<file path="config.mk">
export PLATFORM = ihp-sg13g2
export DESIGN_NAME = l1_mem_arbiter
export DESIGN_NICKNAME = d
export VERILOG_FILES = /design/src/rtl/l1_mem_arbiter.sv
export SDC_FILE = /design/constraint.sdc
export NUM_CORES = 1
export LEC_CHECK = 0
export ABC_AREA = 1
export BUFFER_PORTS_ARGS = -buffer_cell sg13g2_buf_4
export CAP_MARGIN = 20
export CELL_PAD_IN_SITES_DETAIL_PLACEMENT = 1
export CELL_PAD_IN_SITES_GLOBAL_PLACEMENT = 2
export CORE_ASPECT_RATIO = 1.4
export CORE_UTILIZATION = 10
export CTS_CLUSTER_DIAMETER = 80
export DETAILED_ROUTE_END_ITERATION = 8
export PLACE_DENSITY_LB_ADDON = 0.1
export REMOVE_ABC_BUFFERS = 1
export SYNTH_ARGS = -nofsm -noshare
export SYNTH_HDL_FRONTEND = slang
export SYNTH_SLANG_ARGS = --single-unit
</file>
<file path="constraint.sdc">
create_clock -name clk -period 1.1 [get_ports clk]
set_input_delay 0.11 -clock clk [delete_from_list [all_inputs] [get_ports clk]]
set_output_delay 0.11 -clock clk [all_outputs]
set_load 0.05 [all_outputs]
</file>
<file path="src/rtl/l1_mem_arbiter.sv">
// l1_mem_arbiter: shares the L2 request port between L1D and L1I and tracks L1 flushes.
// Optional: define L1_ARB_ROUND_ROBIN_EN for last-grant tie breaking (else ties go to L1D).
module l1_mem_arbiter #(
    parameter int ADDR_W  = 32,
    parameter int CL_BITS = 128,
    parameter int OPC_W   = 4
) (
    input  logic               clk,
    input  logic               reset,
    input  logic               l1d_mem_req_valid,
    input  logic [ADDR_W-1:0]  l1d_mem_req_addr,
    input  logic [OPC_W-1:0]   l1d_mem_req_opcode,
    input  logic [CL_BITS-1:0] l1d_mem_req_store_data,
    output logic               l1d_mem_rsp_valid,
    input  logic               l1i_mem_req_valid,
    input  logic [ADDR_W-1:0]  l1i_mem_req_addr,
    input  logic [OPC_W-1:0]   l1i_mem_req_opcode,
    output logic               l1i_mem_rsp_valid,
    output logic               l2_req_valid,
    input  logic               l2_req_ack,
    output logic [ADDR_W-1:0]  l2_req_addr,
    output logic [OPC_W-1:0]   l2_req_opcode,
    output logic [CL_BITS-1:0] l2_req_store_data,
    input  logic               l2_rsp_valid,
    input  logic               flush_req_l1d,
    input  logic               flush_req_l1i,
    input  logic               l1d_flush_complete,
    input  logic               l1i_flush_complete,
    output logic               in_flush_mode
);

    typedef enum logic [1:0] {
        IDLE    = 2'd0,
        GNT_L1D = 2'd1,
        GNT_L1I = 2'd2,
        RSVD    = 2'd3
    } arb_state_t;

    typedef enum logic [1:0] {
        FIDLE     = 2'd0,
        WAIT_BOTH = 2'd1,
        WAIT_I    = 2'd2,
        WAIT_D    = 2'd3
    } flush_state_t;

    arb_state_t   state, state_nx;
    flush_state_t fstate, fstate_nx;

    logic pend_d, pend_i, last_gnt, req;
    logic pend_d_nx, pend_i_nx, last_gnt_nx, req_nx;
    logic flush_nx;
    logic rsp_d, rsp_i;
    logic n_pend_d, n_pend_i;

    assign n_pend_d = pend_d | l1d_mem_req_valid;
    assign n_pend_i = pend_i | l1i_mem_req_valid;

    always_ff @(posedge clk) begin
        if (!reset) begin
            state         <= IDLE;
            fstate        <= FIDLE;
            pend_d        <= 1'b0;
            pend_i        <= 1'b0;
            last_gnt      <= 1'b0;
            req           <= 1'b0;
            in_flush_mode <= 1'b0;
        end else begin
            state         <= state_nx;
            fstate        <= fstate_nx;
            pend_d        <= pend_d_nx;
            pend_i        <= pend_i_nx;
            last_gnt      <= last_gnt_nx;
            req           <= req_nx;
            in_flush_mode <= flush_nx;
        end
    end

    always_comb begin
        state_nx    = state;
        pend_d_nx   = n_pend_d;
        pend_i_nx   = n_pend_i;
        last_gnt_nx = last_gnt;
        req_nx      = req;
        rsp_d       = 1'b0;
        rsp_i       = 1'b0;
        case (state)
            IDLE: begin
                if (n_pend_d && n_pend_i) begin
                    req_nx = 1'b1;
`ifdef L1_ARB_ROUND_ROBIN_EN
                    state_nx = last_gnt ? GNT_L1D : GNT_L1I;
`else
                    state_nx = GNT_L1D;
`endif
                end else if (n_pend_d) begin
                    req_nx   = 1'b1;
                    state_nx = GNT_L1D;
                end else if (n_pend_i) begin
                    req_nx   = 1'b1;
                    state_nx = GNT_L1I;
                end
            end
            GNT_L1D: begin
                last_gnt_nx = 1'b0;
                pend_d_nx   = 1'b0;
                if (l2_req_ack) req_nx = 1'b0;
                if (l2_rsp_valid) begin
                    req_nx   = 1'b0;
                    state_nx = IDLE;
                    rsp_d    = 1'b1;
                end
            end
            GNT_L1I: begin
                last_gnt_nx = 1'b1;
                pend_i_nx   = 1'b0;
                if (l2_req_ack) req_nx = 1'b0;
                if (l2_rsp_valid) begin
                    req_nx   = 1'b0;
                    state_nx = IDLE;
                    rsp_i    = 1'b1;
                end
            end
            default: begin
                pend_d_nx = pend_d;
                pend_i_nx = pend_i;
            end
        endcase
    end

    // Responses are suppressed while reset is held so an aborted grant never completes.
    assign l1d_mem_rsp_valid = rsp_d & reset;
    assign l1i_mem_rsp_valid = rsp_i & reset;
    assign l2_req_valid      = req;
    assign l2_req_addr       = (state == GNT_L1I) ? l1i_mem_req_addr : l1d_mem_req_addr;
    assign l2_req_opcode     = (state == GNT_L1I) ? l1i_mem_req_opcode : l1d_mem_req_opcode;
    assign l2_req_store_data = l1d_mem_req_store_data;

    always_comb begin
        fstate_nx = fstate;
        flush_nx  = in_flush_mode;
        case (fstate)
            FIDLE: begin
                if (flush_req_l1d && flush_req_l1i) begin
                    fstate_nx = WAIT_BOTH;
                    flush_nx  = 1'b1;
                end else if (flush_req_l1i) begin
                    fstate_nx = WAIT_I;
                    flush_nx  = 1'b1;
                end else if (flush_req_l1d) begin
                    fstate_nx = WAIT_D;
                    flush_nx  = 1'b1;
                end
            end
            WAIT_BOTH: begin
                if (l1d_flush_complete && l1i_flush_complete) begin
                    fstate_nx = FIDLE;
                    flush_nx  = 1'b0;
                end else if (l1d_flush_complete) begin
                    fstate_nx = WAIT_I;
                end else if (l1i_flush_complete) begin
                    fstate_nx = WAIT_D;
                end
            end
            WAIT_I: begin
                if (l1i_flush_complete) begin
                    fstate_nx = FIDLE;
                    flush_nx  = 1'b0;
                end
            end
            default: begin
                if (l1d_flush_complete) begin
                    fstate_nx = FIDLE;
                    flush_nx  = 1'b0;
                end
            end
        endcase
    end

endmodule

</file>
<file path="ihp-sg13g2_excerpts/config.mk">
# Excerpt of ihp-sg13g2/config.mk
# The design's config.mk overrides what is set with ?=.
export DONT_USE_CELLS += \
sg13g2_lgcp_1 \
sg13g2_sighold \
sg13g2_slgcp_1 \
sg13g2_dfrbp_2
export CORE_MARGIN ?= 17.5
export PLACE_DENSITY ?= 0.65
export MIN_ROUTING_LAYER    ?= Metal2
export MAX_ROUTING_LAYER    ?= Metal5
</file>
<file path="ihp-sg13g2_excerpts/tech.lef">
# Excerpt of ihp-sg13g2/lef/sg13g2_tech.lef
LAYER Metal1
  TYPE ROUTING ;
  DIRECTION HORIZONTAL ;
  PITCH 0.42 ;
  WIDTH 0.16 ;
END Metal1
LAYER Metal2
  TYPE ROUTING ;
  DIRECTION VERTICAL ;
  PITCH 0.48 ;
  WIDTH 0.20 ;
END Metal2
LAYER Metal3
  TYPE ROUTING ;
  DIRECTION HORIZONTAL ;
  PITCH 0.42 ;
  WIDTH 0.20 ;
END Metal3
LAYER Metal4
  TYPE ROUTING ;
  DIRECTION VERTICAL ;
  PITCH 0.48 ;
  WIDTH 0.20 ;
END Metal4
LAYER Metal5
  TYPE ROUTING ;
  DIRECTION HORIZONTAL ;
  PITCH 0.42 ;
  WIDTH 0.20 ;
END Metal5
# Excerpt of ihp-sg13g2/lef/sg13g2_stdcell.lef
SITE CoreSite
  CLASS CORE ;
  SIZE 0.48 BY 3.78 ;
END CoreSite
</file>
<file path="ihp-sg13g2_excerpts/setRC.tcl">
# Excerpt of ihp-sg13g2/setRC.tcl
# Resistance in kohm and capacitance in pF, per um of wire. Final timing uses extracted values instead.
set_layer_rc -layer Metal2 -resistance 2.53519E-03 -capacitance 1.69121E-04
set_layer_rc -layer Metal3 -resistance 1.54329E-03 -capacitance 1.82832E-04
set_layer_rc -layer Metal4 -resistance 6.31424E-04 -capacitance 1.66454E-04
set_layer_rc -layer Metal5 -resistance 6.84051E-04 -capacitance 8.57431E-05
set_wire_rc -signal -resistance 2.07259E-03 -capacitance 1.73072E-04
set_wire_rc -clock -resistance 2.48603E-03 -capacitance 1.44812E-04
</file>
<file path="ihp-sg13g2_excerpts/cells.lib">
/* Excerpt of the cell library that the flow read, with its values unchanged. It holds, for a
   selection of cell families, the type with the most total area after synthesis of the first run.
   It also covers part of the worst setup path after synthesis of the first run. Some of that path's
   arcs have their delay table, with only the index points near the path's slews and loads. Further
   tables are examples, with their first few index points only. Everything else is left out. */
/* ihp-sg13g2/lib/sg13g2_stdcell_typ_1p20V_25C.lib */
library (sg13g2_stdcell_typ_1p20V_25C) {
  delay_model : table_lookup;
  capacitive_load_unit (1,pf);
  leakage_power_unit : "1pW";
  time_unit : "1ns";
  voltage_unit : "1V";
  input_threshold_pct_fall : 50;
  input_threshold_pct_rise : 50;
  nom_temperature : 25;
  nom_voltage : 1.2;
  output_threshold_pct_fall : 50;
  output_threshold_pct_rise : 50;
  slew_lower_threshold_pct_fall : 20;
  slew_lower_threshold_pct_rise : 20;
  slew_upper_threshold_pct_fall : 80;
  slew_upper_threshold_pct_rise : 80;
  operating_conditions (sg13g2_stdcell_typ_1p20V_25C) {
    process : 1;
    temperature : 25;
    voltage : 1.2;
  }
  power_lut_template (POWER_7x7ds1) {
    variable_1 : input_transition_time;
    variable_2 : total_output_net_capacitance;
  }
  lu_table_template (TIMING_DELAY_7x7ds1) {
    variable_1 : input_net_transition;
    variable_2 : total_output_net_capacitance;
  }
  cell (sg13g2_buf_1) {
    area : 7.2576;
    cell_leakage_power : 110.317;
    pin (X) {
      direction : "output";
      function : "A";
      max_capacitance : 0.3;
      internal_power () {
        related_pin : "A";
        rise_power (POWER_7x7ds1) {
          index_1 ("0.0186, 0.0966, 0.174");
          index_2 ("0.001, 0.0234");
          values ( \
            "0.00571442, 0.00612442", \
            "0.00544305, 0.00577911", \
            "0.00548104, 0.00572757" \
          );
        }
      }
    }
    pin (A) {
      direction : "input";
      capacitance : 0.00226339;
    }
  }
  cell (sg13g2_dfrbpq_1) {
    area : 48.9888;
    cell_leakage_power : 510.516;
    pin (Q) {
      direction : "output";
      function : "IQ";
      max_capacitance : 0.3;
      timing () {
        related_pin : "CLK";
        timing_sense : non_unate;
        timing_type : rising_edge;
        cell_rise (TIMING_DELAY_7x7ds1) {
          index_1 ("0.0186, 0.0966, 0.174");
          index_2 ("0.001, 0.0234, 0.039");
          values ( \
            "0.156312, 0.221556, 0.264872", \
            "0.193883, 0.259702, 0.303134", \
            "0.219552, 0.28525, 0.328671" \
          );
        }
      }
    }
    pin (CLK) {
      direction : "input";
      capacitance : 0.00276968;
    }
    pin (D) {
      direction : "input";
      capacitance : 0.00141962;
    }
    pin (RESET_B) {
      direction : "input";
      capacitance : 0.00508666;
    }
    ff (IQ,IQN) {
      clear : "RESET_B'";
      clocked_on : "CLK";
      next_state : "D";
    }
  }
  cell (sg13g2_inv_1) {
    area : 5.4432;
    pin (Y) {
      direction : "output";
      function : "!(A)";
      max_capacitance : 0.3;
      timing () {
        related_pin : "A";
        timing_sense : negative_unate;
        timing_type : combinational;
        cell_fall (TIMING_DELAY_7x7ds1) {
          index_1 ("0.0186, 0.0966, 0.174");
          index_2 ("0.001, 0.0234");
          values ( \
            "0.0198838, 0.0721482", \
            "0.0396842, 0.11785", \
            "0.0504068, 0.151895" \
          );
        }
      }
    }
    pin (A) {
      direction : "input";
      capacitance : 0.00286745;
    }
  }
  cell (sg13g2_mux2_1) {
    area : 18.144;
    cell_leakage_power : 246.339;
    pin (X) {
      direction : "output";
      function : "(!S*A0)+(S*A1)";
      max_capacitance : 0.3;
    }
    pin (A0) {
      direction : "input";
      capacitance : 0.00278055;
    }
    pin (A1) {
      direction : "input";
      capacitance : 0.00288461;
    }
    pin (S) {
      direction : "input";
      capacitance : 0.00505031;
    }
  }
  cell (sg13g2_nand2_1) {
    area : 7.2576;
    cell_leakage_power : 81.2456;
    pin (Y) {
      direction : "output";
      function : "!(A*B)";
      max_capacitance : 0.3;
    }
    pin (A) {
      direction : "input";
      capacitance : 0.00288593;
    }
    pin (B) {
      direction : "input";
      capacitance : 0.00297812;
    }
  }
  cell (sg13g2_nor4_1) {
    area : 10.8864;
    pin (Y) {
      direction : "output";
      function : "!(A+B+C+D)";
      max_capacitance : 0.3;
      timing () {
        related_pin : "B";
        timing_sense : negative_unate;
        timing_type : combinational;
        cell_rise (TIMING_DELAY_7x7ds1) {
          index_1 ("0.0186, 0.0966");
          index_2 ("0.0234, 0.039, 0.0648");
          values ( \
            "0.377816, 0.561058, 0.863887", \
            "0.404107, 0.587948, 0.891238" \
          );
        }
      }
    }
    pin (A) {
      direction : "input";
      capacitance : 0.00298675;
    }
    pin (B) {
      direction : "input";
      capacitance : 0.003003;
    }
    pin (C) {
      direction : "input";
      capacitance : 0.00297233;
    }
    pin (D) {
      direction : "input";
      capacitance : 0.00283259;
    }
  }
}
</file>
## The excerpt's cells in the synthesized netlist of the first run

Instances and area:

| cell | count | total area (um2) |
|---|---|---|
| buf_1 | 128 | 929.0 |
| mux2_1 | 36 | 653.2 |
| dfrbpq_1 | 8 | 391.9 |
| nand2_1 | 9 | 65.3 |
| inv_1 | 7 | 38.1 |
| nor4_1 | 2 | 21.8 |
| types not in the excerpt (16) | 47 | 573.4 |
| all cells | 237 | 2,672.6 |

## Worst setup path after synthesis of the first run, arc by arc

No wires, ideal clock.

- Kind: reg2out
- Launch clock arrival: 0.0000 ns

Arcs:

| cell | timing arc | edges | slew at the input (ns) | output load (pF) | cell delay (ns) | arrival at the output (ns) |
|---|---|---|---|---|---|---|
| dfrbpq_1 | CLK -> Q | rise -> rise | 0.0000 | 0.0272 | 0.2231 | 0.2231 |
| inv_1 | A -> Y | rise -> fall | 0.1185 | 0.0058 | 0.0610 | 0.2841 |
| nor4_1 | B -> Y | fall -> rise | 0.0424 | 0.0500 | 0.6984 | 0.9825 |

- Arrival time: 0.9825 ns
- Required time: 0.9900 ns
- Path slack: 0.0075 ns

==> results of run 1 <==
-- placed cells by master (no fill, tap or decap) --
cell      count
inv_2         1
buf_1        12
nor2b_2       4
nand3b_1      2
nand2b_1      3
tiehi         8
dfrbpq_2      1
buf_16        1
inv_4         1
nor3_1        4
o21ai_1       4
buf_2         1
nor4_1        1
inv_1         7
buf_4       118
a21oi_1       6
nor2b_1       2
dfrbpq_1      7
nand2_2       4
buf_8        11
nand2_1       9
mux2_1       36
nand3_1       3
nor4_2        1
nor2_1        5
nor2_2        3
-- logic make-up after synthesis --
kind of cell	synth area share
buffers and inverters	0.4284
AND/OR/NAND/NOR	0.1439
multiplexers	0.2444
AO/OA/AOI/OAI	0.03394
flip-flops	0.1466
other	0.002716
-- area by class of cell --
| class | count | share of cell area |
|---|---|---|
| Multi-Input combinational cell | 87 | 0.3029 |
| Clock buffer | 3 | 0.01881 |
| Sequential cell | 8 | 0.1047 |
| Tie cell | 8 | 0.01544 |
| Timing Repair Buffer | 140 | 0.5432 |
| Inverter | 9 | 0.01495 |
-- registers in the layout (all words and copies together), names as in the netlist --
name           cells
fstate             2
in_flush_mode      1
l2_req_valid       1
pend_d             1
pend_i             1
state              2
-- per-layer routing --
layer,vias to the layer above,part of all wire
Metal1,668,-
Metal2,727,0.31
Metal3,46,0.60
Metal4,42,0.0056
Metal5,-,0.082
-- per-stage QoR --
step	total power, W	std cells
final	0.001990	255
after CTS	0.001977	246
after global placement	0.001688	243
after global routing	0.002101	255
after detailed placement	0.001671	243
after floorplan	0.001175	112
-- critical path: cells and delay by family (launching register included) --
kind	cells	cell delay (ps)
DFF	1	190
muxes	1	160
and+or+nand+nor	1	110
buffers and inverters	4	350
-- power groups by stage --
stage | sequential [W] | combinational, W | clock (W)
2_1_floorplan | 0.000569 | 0.000606 | 0
3_3_place_gp | 0.000548 | 0.00114 | 0
3_5_place_dp | 0.000545 | 0.00113 | 0
4_1_cts | 0.000542 | 0.00114 | 0.000297
5_1_grt | 0.000550 | 0.00124 | 0.000312
6_report | 0.000541 | 0.00116 | 0.000287
-- repair_timing --
item                       in CTS  in global routing
setup buffers                   0                  9
gates resized for setup         4                  8
pin swaps                       0                  1
hold endpoints to repair        0                  0
cloned                          0                  0
setup endpoints to repair      16                 31
-- final timing paths --
check,startpoint,endpoint,slack (ps),cells after the start
worst max-delay path,state[1],l2_req_addr[22],50,6
worst min register to register,pend_i,pend_i,310,2
worst min-delay path,reset,in_flush_mode,140,3
worst max register to register,state[1],l2_req_valid,180,7
==> results.json, run 1 <==
{
  "grt_use_metal2": 0.1229,
  "wl_metal4_um": 149,
  "skew_ps": 0.8430,
  "p_sw_w": 0.0007203,
  "wirelength_mm": 26.49,
  "start_util": 0.1026,
  "power.share.clock": 0.144,
  "ys_warn_count": 1,
  "insertion_delay_ps": 120,
  "setup_viol": 0,
  "wl_metal2_mm": 8.160,
  "path_max_fanout": 7,
  "synth.avg_cell_area_sq_um": 11.28,
  "grt_util_all_layers": 0.08756,
  "h-tree-depth": 1,
  "drv_slew": 0,
  "grt_max_degree": 9,
  "port_buffers": 121,
  "hold_viol_final": 0,
  "post-route-drc-count": 0,
  "drive_gt1_frac": 0.5725,
  "multiInputGateArea_sq_um": 1139,
  "relSlewSlack": 0.9063,
  "synth_cell_types": 22,
  "path_clk_slew_ps": 20,
  "antenna_found_initial": 0,
  "nNetsFinal": 467,
  "final_area_sq_um": 3761,
  "rsz0062_at_grt": "true",
  "drv_fanout": 0,
  "gr-usage-metal3": 0.1855,
  "core_area_sq_um": 26040,
  "die_h_um": 228.4,
  "path_cells": "inv_4, nor2_2, buf_8, buf_8, mux2_1, buf_4",
  "cp_slowest_cell": "dfrbpq_2",
  "clock_tree.buffer_depth": 2,
  "fin_util": 0.1445,
  "cts_tree": "done",
  "hold_path_class": "in2reg",
  "powerDensity_nw_per_um2": 529.0,
  "yosysSeqAreaShare": 0.1466,
  "worst_pin_slew_ps": 234.9,
  "cts_buffers": 3,
  "drv_cap": 0,
  "grt_overflow": 0,
  "yosys.area.top_type": "buf_1",
  "sw_frac_of_total": 0.3621,
  "synth-main-ff-cell": "dfrbpq_1",
  "fin_crit_sh": 0.9526,
  "taps": 0,
  "cp-end-kind": "primary output",
  "worst-setup-path-type": "reg2out",
  "grt_busiest_layer": "Metal3",
  "crit_required_ps": 990,
  "area_growth_pct": 40.73,
  "dieArea_sq_um": 39560,
  "crit_path_start_kind": "flip-flop",
  "max_stage_delay_ps": 190,
  "grt_use_metal4": 0.001043,
  "synth_area_sq_um": 2673,
  "power_frac_comb": 0.584,
  "wl_per_cell_um": 103.9,
  "dr_wl_metal3_mm": 16.00,
  "cts.sinks": 8,
  "fmax_mhz": 954.3,
  "p_leak_nw": 1403,
  "tns_ps": 0,
  "fin_crit_ps": 1048,
  "pre_cts_slack_ps": 49.65,
  "drtAntennaViolNets": 0,
  "critPathArrivalTime_ps": 940,
  "hpwl_mm": 25.19,
  "place_area_sq_um": 3524,
  "p_seq_frac": 0.272,
  "synth.cells.most_frequent": "128 x buf_1, 36 x mux2_1, 9 x nand2_1",
  "fp.dieW_um": 173.2,
  "synth_cells": 237,
  "critPathMostFrequentCell": "buf_8",
  "grt_pass1_wl_mm": 31.10,
  "internal-power_w": 0.001268,
  "gp_congestion": 0.6934,
  "ys_ff_latch": 8,
  "n_antenna_cell": 0,
  "first_pass_iters": 4,
  "first_iter_violations": 49,
  "register_area_sq_um": 393.7,
  "fp-row-count": 50,
  "status": "finished clean",
  "synth_top_area_frac": 0.3476,
  "hold-worst-slack_ps": 140.9,
  "grt_pass1_vias": 1575,
  "synth_area_leaders": "buf_1 35%, mux2_1 24%, dfrbpq_1 15%, buf_16 5.1%, nand2_1 2.4%",
  "fill_cells": 2013,
  "routed_via_density": 5.816,
  "layout_setup_ws_ps": 52.10,
  "vias": 1483,
  "worst_ir_drop_vdd_v": 0.006144,
  "synth.most_common_cell": "buf_1",
  "clock-root-buffer": "buf_8",
  "io_pins": 378,
  "hold_buffers": 0
}
Note: power is estimated with default switching activity, not from simulation.
==> inputs of run 2 (changes only) <==
- BUFFER_PORTS_ARGS: -buffer_cell sg13g2_buf_4 -> not set
- CORE_UTILIZATION: 10 -> 24
- DONT_BUFFER_PORTS: not set -> 1
==> run 2 against run 1 <==
Hold slack got worse by 120 ps. Routed wire length increased by 0.22%. First-iteration DRC count increased to 4.4 times the previous value. Largest cell class is now multi-input combinational cells. Highest routed layer is now Metal4.
==> results.json, run 2 (synthesized netlist as in run 1, its figures left out) <==
{
  "status": "finished clean",
  "internal-power_w": 0.001105,
  "taps": 0,
  "drive_gt1_frac": 0.3780,
  "crit_required_ps": 990,
  "worst_pin_slew_ps": 237.8,
  "cts_buffers": 3,
  "wirelength_mm": 26.55,
  "hpwl_mm": 25.89,
  "first_iter_violations": 216,
  "grt_pass1_wl_mm": 29.89,
  "sw_frac_of_total": 0.3865,
  "clock_tree.buffer_depth": 2,
  "place_area_sq_um": 2542,
  "io_pins": 378,
  "start_util": 0.2488,
  "fin_crit_sh": 0.9708,
  "drv_slew": 0,
  "rsz0062_at_grt": "true",
  "fin_crit_ps": 1068,
  "hold_viol_final": 0,
  "die_h_um": 159.9,
  "cp-end-kind": "primary output",
  "crit_path_start_kind": "flip-flop",
  "clock-root-buffer": "buf_4",
  "grt_max_degree": 9,
  "power_frac_comb": 0.600,
  "pre_cts_slack_ps": 32.26,
  "final_common_cell": "buf_8",
  "path_clk_slew_ps": 40,
  "dieArea_sq_um": 19850,
  "drv_cap": 0,
  "reg_top3": "fstate (2), state (2)",
  "p_seq_frac": 0.301,
  "cts.sinks": 8,
  "relSlewSlack": 0.9052,
  "path_max_fanout": 8,
  "critPathArrivalTime_ps": 960,
  "hold-worst-slack_ps": 22.42,
  "p_sw_w": 0.0006966,
  "worst-setup-path-type": "reg2out",
  "area_growth_pct": 1.426,
  "post-route-drc-count": 0,
  "h-tree-depth": 1,
  "fill_cells": 784,
  "fp.dieW_um": 124.2,
  "p_leak_nw": 517.7,
  "tns_ps": 0,
  "layout_setup_ws_ps": 32.08,
  "grt_overflow": 0,
  "drtAntennaViolNets": 0,
  "routed_via_density": 8.165,
  "fmax_mhz": 936.4,
  "core_area_sq_um": 10740,
  "grt_util_all_layers": 0.1757,
  "port_buffers": 0,
  "gp_congestion": 1.078,
  "n_antenna_cell": 0,
  "grt_pass1_vias": 1132,
  "wl_per_cell_um": 161.9,
  "worst_ir_drop_vdd_v": 0.004441,
  "setup_viol": 0,
  "antenna_found_initial": 0,
  "final_cell_mix": "38 x buf_8, 34 x mux2_1, 9 x nand2_1",
  "final_area_sq_um": 2711,
  "hold_path_class": "in2reg",
  "power.share.clock": 0.099,
  "vias": 1339,
  "nNetsFinal": 376,
  "multiInputGateArea_sq_um": 1132,
  "drv_fanout": 0,
  "fin_util": 0.2524,
  "first_pass_iters": 4,
  "register_area_sq_um": 395.5,
  "skew_ps": 0.5144,
  "insertion_delay_ps": 170,
  "fp-row-count": 32,
  "powerDensity_nw_per_um2": 664.9,
  "cts_tree": "done"
}
-- run 2: cell count changes in the layout (fill, tap and decap cells not counted), moves of 2 or more --
| cell | previous run | this run |
|---|---|---|
| mux2_1 | 36 | 34 |
| buf_4 | 118 | 4 |
| mux2_2 | 0 | 2 |
| buf_1 | 12 | 7 |
| buf_8 | 11 | 38 |
-- run 2: worst paths after layout --
check	from	endpoint	slack (ps)	cells past startpoint
worst max-delay path	state[1]	l2_req_opcode[0]	30	6
worst min-delay path	reset	in_flush_mode	20	2
worst max register to register	state[1]	l2_req_valid	200	8
worst min register to register	pend_i	pend_i	310	2
-- run 2: area by class of cell --
type | count | share of cell area
clock buffer | 3 | 0.01606
inverter | 9 | 0.02075
multi-input combinational | 87 | 0.4177
sequential | 8 | 0.1459
tie | 8 | 0.02142
timing repair buffer | 49 | 0.3782
-- run 2: per-stage QoR --
stage               cells  power (W)
global route          164   0.001884
global placement      158   0.001566
CTS                   161   0.001779
floorplan             112   0.001175
detailed placement    158   0.001575
finish                164   0.001802
-- run 2: what timing repair did --
action / CTS / global route
endpoints found under the setup margin: 33 / 32
endpoints found under the hold margin: 0 / 0
hold buffers: 0 / 0
pin swaps: 0 / 1
cloned: 0 / 0
setup buffers: 0 / 3
resized for setup: 13 / 7
-- run 2: routing by layer --
layer | routed length, um | GRT usage | vias to the layer above
Metal5 | 0 | 0 | -
Metal3 | 11370 | 0.2532 | 60
Metal1 | - | - | 483
Metal4 | 2256 | 0 | 0
Metal2 | 12920 | 0.4775 | 796
-- run 2: worst max-delay path, cell delays in order (launching register included) --
cell and delay, ps:
dfrbpq_2 200, inv_4 30, nor2_2 80, buf_8 110, buf_16 80, mux2_1 180
buf_8 100
-- run 2: power by group through the flow --
stage	Combinational, W	Clock [W]	Sequential (W)
finish	0.00108	0.000178	0.000543
global route	0.00114	0.000196	0.000550
CTS	0.00105	0.000186	0.000543
detailed placement	0.00103	0	0.000545
global placement	0.00102	0	0.000541
floorplan	0.000606	0	0.000569
==> inputs of run 3 (changes only) <==
==> constraint.sdc (replaced) <==
create_clock -name clk -period 1.1 [get_ports clk]
set_input_delay 0 -clock clk [delete_from_list [all_inputs] [get_ports clk]]
set_output_delay 0 -clock clk [all_outputs]
set_load 0.05 [all_outputs]
==> run 3 against run 2 <==
Clock power rose by 7%. Critical endpoint is now l2_req_addr[21]. Utilization fell by 3.6 points. Final area fell by 14%. Clock skew rose by 2.8 ps. Highest routed layer unchanged. Cell count fell by 7.9%. Register-to-register slack barely moved. Flip-flop and latch count did not move. Largest power group unchanged. Non-clock buffer count fell by 13. Power fell by 7.8%. Global-route usage fell by 0.44 points. Critical path type unchanged.
==> results.json, run 3 (synthesized netlist as in run 1, its figures left out) <==
{
  "status": "finished clean",
  "gp_congestion": 1.081,
  "drive_gt1_frac": 0.3775,
  "sw_frac_of_total": 0.4055,
  "worst-setup-path-type": "reg2out",
  "hold_path_class": "in2out",
  "crit_required_ps": 1100,
  "core_area_sq_um": 10740,
  "p_leak_nw": 529.4,
  "cts_buffers": 3,
  "worst_pin_slew_ps": 243.0,
  "place_area_sq_um": 2195,
  "fill_cells": 819,
  "p_sw_w": 0.0006740,
  "start_util": 0.2488,
  "grt_pass1_wl_mm": 29.01,
  "cts.sinks": 8,
  "powerDensity_nw_per_um2": 714.0,
  "path_max_fanout": 6,
  "area_growth_pct": -12.90,
  "drv_slew": 0,
  "fin_crit_sh": 0.9666,
  "power.share.clock": 0.115,
  "fmax_mhz": 940.5,
  "r2r_slack_ps": 190,
  "grt_pass1_vias": 1108,
  "grt_overflow": 0,
  "clock_tree.buffer_depth": 2,
  "drtAntennaViolNets": 0,
  "final_cell_mix": "20 x buf_8, 19 x mux2_1, 17 x mux2_2",
  "relSlewSlack": 0.9031,
  "clock-root-buffer": "buf_4",
  "drv_cap": 0,
  "io_pins": 378,
  "fin_crit_ps": 1063,
  "wl_per_cell_um": 172.2,
  "hold_viol_final": 0,
  "wirelength_mm": 26.01,
  "fp.dieW_um": 124.2,
  "routed_via_density": 8.192,
  "insertion_delay_ps": 170,
  "antenna_found_initial": 0,
  "cts_tree": "done",
  "first_iter_violations": 196,
  "p_seq_frac": 0.321,
  "path_clk_slew_ps": 50,
  "worst_ir_drop_vdd_v": 0.002134,
  "crit_path_start_kind": "flip-flop",
  "cp-end-kind": "primary output",
  "h-tree-depth": 1,
  "port_buffers": 0,
  "n_antenna_cell": 0,
  "skew_ps": 3.275,
  "grt_max_degree": 9,
  "internal-power_w": 0.0009877,
  "vias": 1237,
  "post-route-drc-count": 0,
  "nNetsFinal": 363,
  "fp-row-count": 32,
  "first_pass_iters": 4,
  "drv_fanout": 0,
  "pre_cts_slack_ps": 133.8,
  "dieArea_sq_um": 19850,
  "die_h_um": 159.9,
  "hpwl_mm": 25.21,
  "power_frac_comb": 0.564,
  "final_common_cell": "buf_8",
  "taps": 0,
  "final_area_sq_um": 2328,
  "layout_setup_ws_ps": 36.75,
  "grt_util_all_layers": 0.1713,
  "critPathArrivalTime_ps": 1060,
  "reg_top3": "fstate (2), state (2)",
  "setup_viol": 0
}
run 3: cell count changes in the layout (fill, tap and decap cells not counted), sizes merged:
cell and delta:
buf -15, dlygate4sd3 +2
run 3: worst paths after layout:
| check | start | end | cells after the start |
|---|---|---|---|
| worst max register to register | state[1] | l2_req_valid | 8 |
| worst min register to register | pend_i | pend_i | 2 |
| worst min-delay path | l1d_mem_req_store_data[97] | l2_req_store_data[97] | 0 |
| worst max-delay path | state[1] | l2_req_addr[21] | 6 |
run 3: cell type report:
class                   instances  area (sq um)  area share
flip-flops and latches          8         391.9      0.1684
clock buffers                   3         43.55     0.01871
multi-input cells              87          1159      0.4980
repair buffers                 36         618.7      0.2658
inverters                       9         56.25     0.02416
tie cells                       8         58.06     0.02494
run 3: timing repair:
item                       in CTS  in global routing
gates resized for setup         7                 11
hold buffers                    2                  0
hold endpoints to repair        3                  0
pin swaps                       1                  1
setup endpoints to repair      23                 27
setup buffers                   2                  2
run 3: power groups by stage:
stage	logic [W]	clock network, W	registers [W]
floorplan	0.000606	0	0.000569
global placement	0.000902	0	0.000539
detailed placement	0.000907	0	0.000540
CTS	0.000924	0.000187	0.000536
global route	0.000988	0.000199	0.000542
finish	0.000937	0.000191	0.000534
run 3: worst max-delay path, cell delays in order, from the launching register on:
cell      delay, ps
dfrbpq_1        210
inv_4            40
nor2_2          110
buf_8           110
buf_2           120
mux2_1          200
buf_8           100
run 3: per-layer routing:
| metal | wire [um] | track usage | vias up | share of wire |
|---|---|---|---|---|
| Metal5 | 0 | 0 | - | 0 |
| Metal4 | 1377 | 0.0002343 | 0 | 0.053 |
| Metal3 | 11180 | 0.2473 | 72 | 0.43 |
| Metal2 | 13450 | 0.4646 | 708 | 0.52 |
| Metal1 | - | - | 457 | - |
run 3: stage by stage:
step / utilization / hold slack [ps] / TNS (ps) / std cells / power (W)
final: 0.2167 / 0.5909 / 0 / 151 / 0.001662
after global routing: 0.2167 / 2.177 / -0.1005 / 151 / 0.001728
after CTS: 0.2140 / 2.590 / 0 / 150 / 0.001647
after detailed placement: 0.2044 / 2.590 / 0 / 143 / 0.001447
after global placement: 0.2044 / 2.590 / 0 / 143 / 0.001441
after floorplan: - / 0 / -6303 / 112 / 0.001175
